File: config.mk
export PLATFORM = ihp-sg13g2
export DESIGN_NAME = set_packer_flat
export DESIGN_NICKNAME = d
export VERILOG_FILES = /design/src/rtl/set_packer_if.sv /design/src/rtl/set_packer.sv /design/src/flat_wrapper.sv
export SDC_FILE = /design/constraint.sdc
export NUM_CORES = 1
export LEC_CHECK = 0
export ABC_AREA = 1
export ABC_CLOCK_PERIOD_IN_PS = 1650
export BUFFER_PORTS_ARGS = -buffer_cell sg13g2_buf_2
export CORE_MARGIN = 20
export CORE_UTILIZATION = 30
export DETAILED_ROUTE_END_ITERATION = 12
export MAX_ROUTING_LAYER = Metal4
export SETUP_SLACK_MARGIN = 0.1
export SLEW_MARGIN = 20
export SYNTH_ARGS = -nofsm -noshare
export SYNTH_HDL_FRONTEND = slang
export SYNTH_SLANG_ARGS = --single-unit
File: constraint.sdc
create_clock -name clk -period 1.65 [get_ports clk]
set_clock_uncertainty 0.1 [all_clocks]
set_input_delay 0.165 -clock clk [delete_from_list [all_inputs] [get_ports clk]]
set_output_delay 0.165 -clock clk [all_outputs]
set_load 0.005 [all_outputs]
File: src/rtl/set_packer_if.sv
// Element-in / set-out bundle between a stream source, the set packer and the ring buffer.
// Carries no state. It only groups the wires, so it adds no latency.
// Backpressure uses in_ready toward the source and full_flag from the ring buffer.
interface set_packer_if #(
    parameter int DATA_WIDTH  = 4,
    parameter int DATA_OF_SET = 4,
    parameter int COUNT_WIDTH = 16
);
    logic                                        in_valid;
    logic                                        in_ready;
    logic [DATA_WIDTH-1:0]                       in_data;
    logic                                        in_last;
    logic                                        full_flag;
    logic                                        wen;
    logic [DATA_OF_SET-1:0][DATA_WIDTH-1:0]      din;
    logic                                        busy;
    logic [COUNT_WIDTH-1:0]                      sets_written;

    // Source side. It also plays the ring buffer (drives full_flag, observes the write).
    modport master (
        output in_valid, in_data, in_last, full_flag,
        input  in_ready, wen, din, busy, sets_written
    );

    // Packer side.
    modport slave (
        input  in_valid, in_data, in_last, full_flag,
        output in_ready, wen, din, busy, sets_written
    );
endinterface

File: src/rtl/set_packer.sv
// Packs DATA_OF_SET serial elements into one set and writes it to the ring buffer. in_last closes a set early and zero-pads it.
// A completed set appears on wen/din one cycle after its final element is accepted, provided full_flag is low.
// in_ready drops only when a completed set is waiting and the buffer is full. din is held stable while waiting.
module set_packer #(
    parameter int DATA_WIDTH  = 4,
    parameter int DATA_OF_SET = 4,
    parameter int COUNT_WIDTH = 16
) (
    input  logic         clk,
    input  logic         rst,
    set_packer_if.slave  bus
);
    localparam int IDX_W = (DATA_OF_SET > 1) ? $clog2(DATA_OF_SET) : 1;
    localparam logic [IDX_W-1:0] LAST_IDX = IDX_W'(DATA_OF_SET - 1);

    typedef logic [DATA_OF_SET-1:0][DATA_WIDTH-1:0] set_t;

    logic [IDX_W-1:0]       idx_q, idx_d;
    set_t                   pack_q, pack_d;
    set_t                   pend_q, pend_d;
    set_t                   merged;
    logic                   pend_vld_q, pend_vld_d;
    logic [COUNT_WIDTH-1:0] sets_q, sets_d;
    logic                   accept;
    logic                   complete;
    logic                   wr;

    // A waiting set blocks new input only while the buffer is full. Otherwise the drain and the accept share the edge.
    assign bus.in_ready     = !pend_vld_q || !bus.full_flag;
    // rst gates the write so that a set discarded by reset never reaches the buffer.
    assign wr               = pend_vld_q && !bus.full_flag && !rst;
    assign bus.wen          = wr;
    assign bus.din          = pend_q;
    assign bus.busy         = (idx_q != '0) || pend_vld_q;
    assign bus.sets_written = sets_q;

    assign accept   = bus.in_valid && bus.in_ready;
    assign complete = accept && ((idx_q == LAST_IDX) || bus.in_last);

    // Build the completed set from the lanes already packed, the incoming element at lane idx, and zeros above it.
    always_comb begin
        merged = '0;
        for (int i = 0; i < DATA_OF_SET; i++) begin
            if (i < int'(idx_q)) begin
                merged[i] = pack_q[i];
            end else if (i == int'(idx_q)) begin
                merged[i] = bus.in_data;
            end
        end
    end

    // Next-state logic. A drain and a completion on the same edge reload pending without a bubble.
    always_comb begin
        idx_d      = idx_q;
        pack_d     = pack_q;
        pend_d     = pend_q;
        pend_vld_d = pend_vld_q;
        sets_d     = sets_q;
        if (wr) begin
            pend_vld_d = 1'b0;
            sets_d     = sets_q + COUNT_WIDTH'(1);
        end
        if (complete) begin
            pend_d     = merged;
            pend_vld_d = 1'b1;
            idx_d      = '0;
            pack_d     = '0;
        end else if (accept) begin
            pack_d[idx_q] = bus.in_data;
            idx_d         = idx_q + IDX_W'(1);
        end
    end

    // State registers. Reset discards any partial or pending set.
    always_ff @(posedge clk) begin
        if (rst) begin
            idx_q      <= '0;
            pack_q     <= '0;
            pend_q     <= '0;
            pend_vld_q <= 1'b0;
            sets_q     <= '0;
        end else begin
            idx_q      <= idx_d;
            pack_q     <= pack_d;
            pend_q     <= pend_d;
            pend_vld_q <= pend_vld_d;
            sets_q     <= sets_d;
        end
    end
endmodule

File: src/flat_wrapper.sv
// flat-port wrapper written by rule: the top's interface ports become plain ports
module set_packer_flat 
#(
    parameter int DATA_WIDTH  = 4,
    parameter int DATA_OF_SET = 4,
    parameter int COUNT_WIDTH = 16
)
  (clk, rst, bus_in_valid, bus_in_data, bus_in_last, bus_full_flag, bus_in_ready, bus_wen, bus_din, bus_busy, bus_sets_written);
  set_packer_if #(.DATA_WIDTH(DATA_WIDTH), .DATA_OF_SET(DATA_OF_SET), .COUNT_WIDTH(COUNT_WIDTH)) bus_i ();
  input  logic clk;
  input  logic rst;
  input wire logic [$bits(bus_i.in_valid)-1:0] bus_in_valid;
  input wire logic [$bits(bus_i.in_data)-1:0] bus_in_data;
  input wire logic [$bits(bus_i.in_last)-1:0] bus_in_last;
  input wire logic [$bits(bus_i.full_flag)-1:0] bus_full_flag;
  output wire logic [$bits(bus_i.in_ready)-1:0] bus_in_ready;
  output wire logic [$bits(bus_i.wen)-1:0] bus_wen;
  output wire logic [$bits(bus_i.din)-1:0] bus_din;
  output wire logic [$bits(bus_i.busy)-1:0] bus_busy;
  output wire logic [$bits(bus_i.sets_written)-1:0] bus_sets_written;
  assign bus_i.in_valid = bus_in_valid;
  assign bus_i.in_data = bus_in_data;
  assign bus_i.in_last = bus_in_last;
  assign bus_i.full_flag = bus_full_flag;
  assign bus_in_ready = bus_i.in_ready;
  assign bus_wen = bus_i.wen;
  assign bus_din = bus_i.din;
  assign bus_busy = bus_i.busy;
  assign bus_sets_written = bus_i.sets_written;
  set_packer #(.DATA_WIDTH(DATA_WIDTH), .DATA_OF_SET(DATA_OF_SET), .COUNT_WIDTH(COUNT_WIDTH)) u_core (.clk(clk), .rst(rst), .bus(bus_i));
endmodule
==> flow_summary.ini, run 1 <==
[timing]
tns_ns = 0
worst_pin_slew_ns = 0.212
final_hold_viol_count = 0
timing.final.ws_setup_ns = 0.226
drv_fanout = 0
maxSlewViolCount = 0
slew_headroom_pct = 91.5
setup_viol = 0
fin_crit_sh_pct = 86.3
fmax_mhz = 702
period_needed_ns = 1.42
finalHoldWorstSlack_ns = 0.0725
rsz0062_at_grt = no

[routing]
ant_nets = 0
wl_um = 7770
dr_total_vias = 1876
wl_per_cell_um = 22.2
via_per_inst = 5.36
drt_iter0_drc = 80
drcViolationCount = 0
first_pass_iters = 6

[yosys]
synth_seq_cells = 47
synth_area_per_cell_um2 = 16.1
synthCells = 244
ys_warn_count = 1
synth_area_mm2 = 0.00394
synth_cell_types = 21
yosysSeqAreaShare_pct = 58.5

[cts]
clk_path_buf_depth = 2
clk_latency_ns = 0.23
clk_pin_slew_ns = 0.05
cts_made_buffers = 9
cts_tree = done
cts_hold_buf = 0
cts_num_sinks = 47
cts_root_buffer = buf_4
htreeDepth = 3

[floorplan]
die_h_um = 155
ios = 44
rows = 29
core_area_mm2 = 0.0125
die_area_mm2 = 0.0239
start_util_pct = 31.4
chipWidth_um = 155
taps = 0

[final_layout]
nNetsFinal = 360
fin_util_pct = 38.8
n_antenna_cell = 0
layout.cells.non_filler = 350
area_growth_syn_to_layout_pct = 23.5
final_cell_mix = dfrbpq_1, tiehi, buf_2
post-route-cell-area_mm2 = 0.00486
fillerInstances = 826
drive_gt1_share_pct = 18.6

[placed_design]
placed_cells = 339
place.gp.congestion = 0.643
dp_hpwl_um = 6190
post-place-ws_ns = 0.155
place_area_mm2 = 0.00470
io_buffers = 43

[global_routing]
antenna_found_initial = 0
gr-total-overflow = 0
grt_usage_pct = 6.40
grt_pass1_vias = 2017
grt_max_degree = 9
grt_pass1_wl_um = 12200

[min_path]
worstHoldStart = bus_in_data[3]
hold_class = in2reg
min_to = u_core.pack_q[11]
whs_path_depth = 3

[setup_path]
cp-end-kind = flop
crit_fanout = 5
r2r_cells = 10
worstPathCellList = nand2_1, nor3_1, nand4_1, nor3_1, nand4_1, buf_4, nor3_2, nand2_1, nand2b_1, nor2b_1
rr_startpoint = u_core.bus.sets_written[0]
reg2reg_to = u_core.bus.sets_written[15]
critPathLaunch = u_core.bus.sets_written[0]
worst_path_largest_cell_delay_ns = 0.23
start_kind = flop
r2r_slack_ns = 0.23
cp.required_ns = 1.66
cpMaxStageDelayCell = dfrbpq_1
worstPathArrival_ns = 1.44
crit_type = reg2reg

[power_and_ir_drop]
total_power_mw = 2.17
p_per_area_mw_per_mm2 = 446
vdd_drop_max_mv = 3.23
leakage_nw = 488

[run]
maxCapViolCount = 0

[status]
status = finished, final reports clean
what timing repair did:
action | 4_1_cts | 5_1_grt
endpoints found under the setup margin | 0 | 21
setup buffers | 0 | 1
resized for setup | 0 | 3
flip-flops by register name (all words and copies together), names as in the netlist:
| register | count |
|---|---|
| u_core.pend_vld_q | 1 |
| u_core.pack_q | 12 |
| u_core.idx_q | 2 |
| u_core.bus.sets_written | 16 |
| u_core.bus.din | 16 |
how the worst max path moves through the flow:
stage	endpoint	slack (ns)	depth (start not counted)
3_3_place_gp	u_core.pack_q[10]	0.11	7
4_1_cts	u_core.pack_q[9]	0.15	7
5_1_grt	u_core.bus.sets_written[14]	0.11	11
2_1_floorplan	u_core.bus.sets_written[15]	0.38	9
3_5_place_dp	u_core.bus.din[9]	0.16	9
6_report	u_core.bus.sets_written[15]	0.23	10
per-layer routing:
metal / track usage (%) / up-vias / routed length [um]
Metal5: - / - / 0
Metal4: 0 / 0 / 74
Metal3: 7.96 / 22 / 3780
Metal2: 10.7 / 843 / 3920
Metal1: - / 1011 / -
critical path, delay by kind of cell, from the launching register on:
family	cells	cell delay, ns
simple gates	9	0.85
flops	1	0.23
buf+inv	1	0.11
layout make-up:
type | instances | area [um^2] | area share (%)
inverters | 28 | 167 | 3.44
clock inverters | 1 | 5.44 | 0.112
clock buffers | 9 | 131 | 2.69
flip-flops and latches | 47 | 2300 | 47.4
repair buffers | 57 | 499 | 10.3
multi-input cells | 161 | 1410 | 29.1
tie cells | 47 | 341 | 7.02
report_power, final:
group | internal (mW) | switching, mW
sequential | 1.58 | 0.0140
combinational | 0.0440 | 0.0850
clock | 0.202 | 0.244
total | 1.82 | 0.343
cell families after synthesis:
logic type	Yosys count	share of synthesized area, %
XOR/XNOR	1	0.369
buffers and inverters	35	5.58
AND/OR/NAND/NOR	105	22.1
other	1	0.184
AO/OA/AOI/OAI	55	13.2
flip-flops	47	58.5
cells in the mapped netlist (all sizes together):
cell type | instances | area, um^2
nor3 | 19 | 194
nand2b | 2 | 18.1
buf | 7 | 54.4
dfrbpq | 47 | 2300
xor2 | 1 | 14.5
nand2 | 38 | 287
nor2b | 6 | 54.4
inv | 28 | 165
nor4 | 1 | 10.9
nand4 | 3 | 32.7
tiehi | 1 | 7.26
a21oi | 30 | 272
nor2 | 33 | 247
a22oi | 12 | 130
o21ai | 13 | 118
nand3 | 3 | 27.2
Note: power is estimated with default switching activity, not from simulation.
==> run 2: changes to the inputs <==
- RECOVER_POWER: default -> 100
==> run 2 against run 1 <==
Net effect: sequential cell count unchanged; global-route usage unchanged; worst hold slack improved by 0.0021 ns; die area is the same; first-iteration DRC count is 20% lower; clock power hardly changed; non-clock buffer count unchanged; clock-buffer cell count is the same; cell count unchanged; critical endpoint unchanged; largest cell class unchanged.
==> flow_summary.ini, run 2 (synthesis gave the netlist of run 1 again) <==
[power_and_ir_drop]
leakage_nw = 489
p_per_area_mw_per_mm2 = 452
total_power_mw = 2.16
vdd_drop_max_mv = 2.52

[setup_path]
worstPathArrival_ns = 1.44
worstPathCellList = nand2_1, nor3_1, nand4_1, nor3_1, nand4_1, buf_1, nor3_2, nand2_1, nand2b_1, nor2b_1
crit_fanout = 5
cpMaxStageDelayCell = dfrbpq_1
cp-end-kind = flop
crit_type = reg2reg
cp.required_ns = 1.66
worst_path_largest_cell_delay_ns = 0.23
start_kind = flop

[placed_design]
dp_hpwl_um = 6190
placed_cells = 339
io_buffers = 43
place.gp.congestion = 0.643
place_area_mm2 = 0.00470

[floorplan]
core_area_mm2 = 0.0125
die_h_um = 155
chipWidth_um = 155
die_area_mm2 = 0.0239
rows = 29
ios = 44
taps = 0
start_util_pct = 31.4

[timing]
drv_fanout = 0
finalHoldWorstSlack_ns = 0.0745
slew_headroom_pct = 91.4
maxSlewViolCount = 0
worst_pin_slew_ns = 0.215
fin_crit_sh_pct = 86.9
rsz0062_at_grt = no
final_hold_viol_count = 0
fmax_mhz = 697
tns_ns = 0
period_needed_ns = 1.43
setup_viol = 0

[global_routing]
grt_usage_pct = 6.40
grt_max_degree = 9
grt_pass1_wl_um = 12200
gr-total-overflow = 0
antenna_found_initial = 0
grt_pass1_vias = 2017

[cts]
cts_tree = done
clk_pin_slew_ns = 0.05
cts_num_sinks = 47
cts_hold_buf = 0
cts_root_buffer = buf_4
cts_made_buffers = 9
htreeDepth = 3
clk_latency_ns = 0.23
clk_path_buf_depth = 2

[routing]
wl_um = 7690
wl_metal3_um = 3720
ant_nets = 0
wl_metal2_um = 3890
drt_iter0_drc = 64
wl_metal4_um = 80
dr_total_vias = 1850
routed.top_layer = Metal4
via_per_inst = 5.29
drcViolationCount = 0
first_pass_iters = 6
wl_per_cell_um = 22.0

[status]
status = finished, final reports clean

[min_path]
hold_class = in2reg

[final_layout]
drive_gt1_share_pct = 7.71
layout_commonest_cell = buf_1
nNetsFinal = 360
post-route-cell-area_mm2 = 0.00478
n_antenna_cell = 0
final_cell_mix = buf_1, dfrbpq_1, tiehi
area_growth_syn_to_layout_pct = 21.5
layout.cells.non_filler = 350

[run]
maxCapViolCount = 0
==> run 2: changes by cell type in the layout (fill, tap and decap cells not counted) <==
cell / delta
buf_1: +36
buf_2: -35
buf_4: -1
nand2_1: +2
nand2_2: -2
==> run 2: worst max-delay path: cells and delay by family (launching register included) <==
family	cells	cell delay (ns)
buffers and inverters	1	0.13
and+or+nand+nor	9	0.86
DFF	1	0.23
==> run 2: repair_timing <==
action | 4_1_cts | 5_1_grt
endpoints found under the hold margin | 0 | 0
resized for setup | 0 | 3
setup buffers | 0 | 1
endpoints found under the setup margin | 0 | 21
==> run 2: report_power, final <==
| group | internal, mW | switching [mW] |
|---|---|---|
| Combinational | 0.0391 | 0.0844 |
| Clock | 0.202 | 0.243 |
| Sequential | 1.58 | 0.0136 |
==> run 2: final cells by class <==
cell class              count  area [um^2]
fillers                   841         7740
clock buffers               9          131
tie cells                  47          341
inverters                  28          167
multi-input cells         161         1410
flip-flops and latches     47         2300
clock inverters             1         5.44
repair buffers             57          428
==> run 2: through the flow <==
| step | util [%] | setup slack, ns |
|---|---|---|
| 6_report | 38.2 | 0.216 |
| 5_1_grt | 38.2 | 0.0707 |
| 4_1_cts | 38.6 | 0.146 |
| 3_5_place_dp | 37.5 | 0.155 |
| 3_3_place_gp | 37.5 | 0.110 |
| 2_1_floorplan | - | 0.383 |
==> run 2: routing by layer <==
metal,up-vias,global-route usage (%)
Metal5,-,-
Metal4,0,0
Metal3,16,7.96
Metal2,823,10.7
Metal1,1011,-
==> run 2: path summary, 6_finish.rpt <==
path	startpoint	end	slack, ns	depth (start not counted)
setup / recovery	u_core.bus.sets_written[0]	u_core.bus.sets_written[15]	0.22	10
setup reg to reg	u_core.bus.sets_written[0]	u_core.bus.sets_written[15]	0.22	10
hold reg to reg	u_core.pack_q[0]	u_core.pack_q[0]	0.21	2
hold / removal	bus_in_data[3]	u_core.pack_q[11]	0.07	3
==> run 3: changes to the inputs <==
- REMOVE_ABC_BUFFERS: default -> 1
==> run 3 against run 2 <==
Net effect: worst hold slack worse by 0.024 ns; non-clock buffer count stayed put; routed wire length is 0.68% lower; power is 0.20% higher; sequential cell count stayed put; core utilization is 0.10 points lower; largest power group unchanged; combinational power hardly changed; clock power is 1% higher; critical path type unchanged.
==> flow_summary.ini, run 3 (synthesis gave the netlist of run 1 again) <==
[placed_design]
placed_cells = 339
place.gp.congestion = 0.639
io_buffers = 43
dp_hpwl_um = 6040
post-place-ws_ns = 0.132
place_area_mm2 = 0.00470

[setup_path]
r2r_cells = 11
cp-end-kind = flop
cp.required_ns = 1.67
rr_startpoint = u_core.pend_vld_q
start_kind = flop
reg2reg_to = u_core.bus.sets_written[14]
crit_type = reg2reg
crit_fanout = 4
worstPathArrival_ns = 1.46
r2r_slack_ns = 0.21

[routing]
wl_metal4_um = 95
via_per_inst = 5.24
wl_um = 7640
drt_iter0_drc = 66
ant_nets = 0
drcViolationCount = 0
wl_metal2_um = 3980
dr_total_vias = 1834
wl_per_cell_um = 21.8
wl_metal3_um = 3560
first_pass_iters = 4

[power_and_ir_drop]
leakage_nw = 495
vdd_drop_max_mv = 3.50
p_per_area_mw_per_mm2 = 454

[timing]
worst_pin_slew_ns = 0.232
timing.final.ws_setup_ns = 0.205
maxSlewViolCount = 0
fmax_mhz = 692
period_needed_ns = 1.44
drv_fanout = 0
setup_viol = 0
tns_ns = 0
slew_headroom_pct = 90.7
fin_crit_sh_pct = 87.6
rsz0062_at_grt = no
final_hold_viol_count = 0

[min_path]
min_to = u_core.bus.sets_written[1]
worstHoldStart = rst
hold_class = in2reg
whs_path_depth = 2

[global_routing]
grt_pass1_vias = 1885
grt_max_degree = 9
grt_usage_pct = 6.19
gr-total-overflow = 0
antenna_found_initial = 0
grt_pass1_wl_um = 11700

[cts]
cts_root_buffer = buf_4
cts_hold_buf = 0
htreeDepth = 3
clk_latency_ns = 0.23
cts_tree = done
clk_path_buf_depth = 2
clk_pin_slew_ns = 0.05
cts_made_buffers = 9
cts_num_sinks = 47

[floorplan]
die_area_mm2 = 0.0239
rows = 29
chipWidth_um = 155
ios = 44
taps = 0
start_util_pct = 31.4
die_h_um = 155
core_area_mm2 = 0.0125

[final_layout]
drive_gt1_share_pct = 6.86
final_cell_mix = buf_1, dfrbpq_1, tiehi
fin_util_pct = 38.1
area_growth_syn_to_layout_pct = 21.2
nNetsFinal = 360
layout.cells.non_filler = 350
n_antenna_cell = 0
layout_commonest_cell = buf_1
post-route-cell-area_mm2 = 0.00477

[run]
maxCapViolCount = 0

[status]
status = finished, final reports clean
==> run 3: cell type report <==
| type | instances | area [um^2] |
|---|---|---|
| fillers | 816 | 7750 |
| flip-flops and latches | 47 | 2300 |
| clock buffers | 9 | 131 |
| clock inverters | 1 | 5.44 |
| repair buffers | 57 | 428 |
| tie cells | 47 | 341 |
| multi-input cells | 161 | 1400 |
| inverters | 28 | 165 |
==> run 3: how the worst max path moves through the flow <==
stage	from	to	slack, ns	depth (start not counted)
2_1_floorplan	u_core.pend_vld_q	u_core.bus.din[0]	0.33	7
3_3_place_gp	rst	u_core.bus.sets_written[14]	0.17	13
3_5_place_dp	rst	u_core.bus.sets_written[14]	0.13	13
4_1_cts	u_core.bus.sets_written[0]	u_core.bus.sets_written[15]	0.21	9
5_1_grt	u_core.pend_vld_q	u_core.bus.sets_written[14]	0.06	11
6_report	u_core.pend_vld_q	u_core.bus.sets_written[14]	0.21	11
==> run 3: metal layers <==
layer	up-vias	part of all wire, %	GRT usage, %
Metal5	-	0	-
Metal1	1015	-	-
Metal4	0	1.2	0
Metal2	802	52	10.7
Metal3	17	47	7.50
==> run 3: where the power goes <==
group          switching, mW  total (mW)  internal (mW)
Sequential            0.0128        1.59           1.58
Combinational         0.0847       0.124         0.0392
Clock                  0.248       0.451          0.203
==> run 3: repair_timing <==
item,4_1_cts,5_1_grt
resized for setup,0,0
setup buffers,0,1
setup endpoints to repair,0,1
==> run 3: stage by stage <==
| step | power [mW] | hold slack, ns |
|---|---|---|
| finish | 2.16 | 0.0505 |
| detailed placement | 1.74 | 0.195 |
| global route | 2.24 | 0.0316 |
| CTS | 2.19 | 0.0423 |
| global placement | 1.74 | 0.189 |
| floorplan | 1.67 | 0.118 |
==> run 3: worst max-delay path, cell delays in order (launching register included) <==
cell and delay (ns):
dfrbpq_1 0.20, nand3_1 0.18, nor2_2 0.11, nand2_1 0.11, nor3_2 0.13, nand2_2 0.08, nor2_2 0.08, nand2_2 0.07
nor3_1 0.09, nand4_1 0.10, nand2_1 0.05, nor2_1 0.03
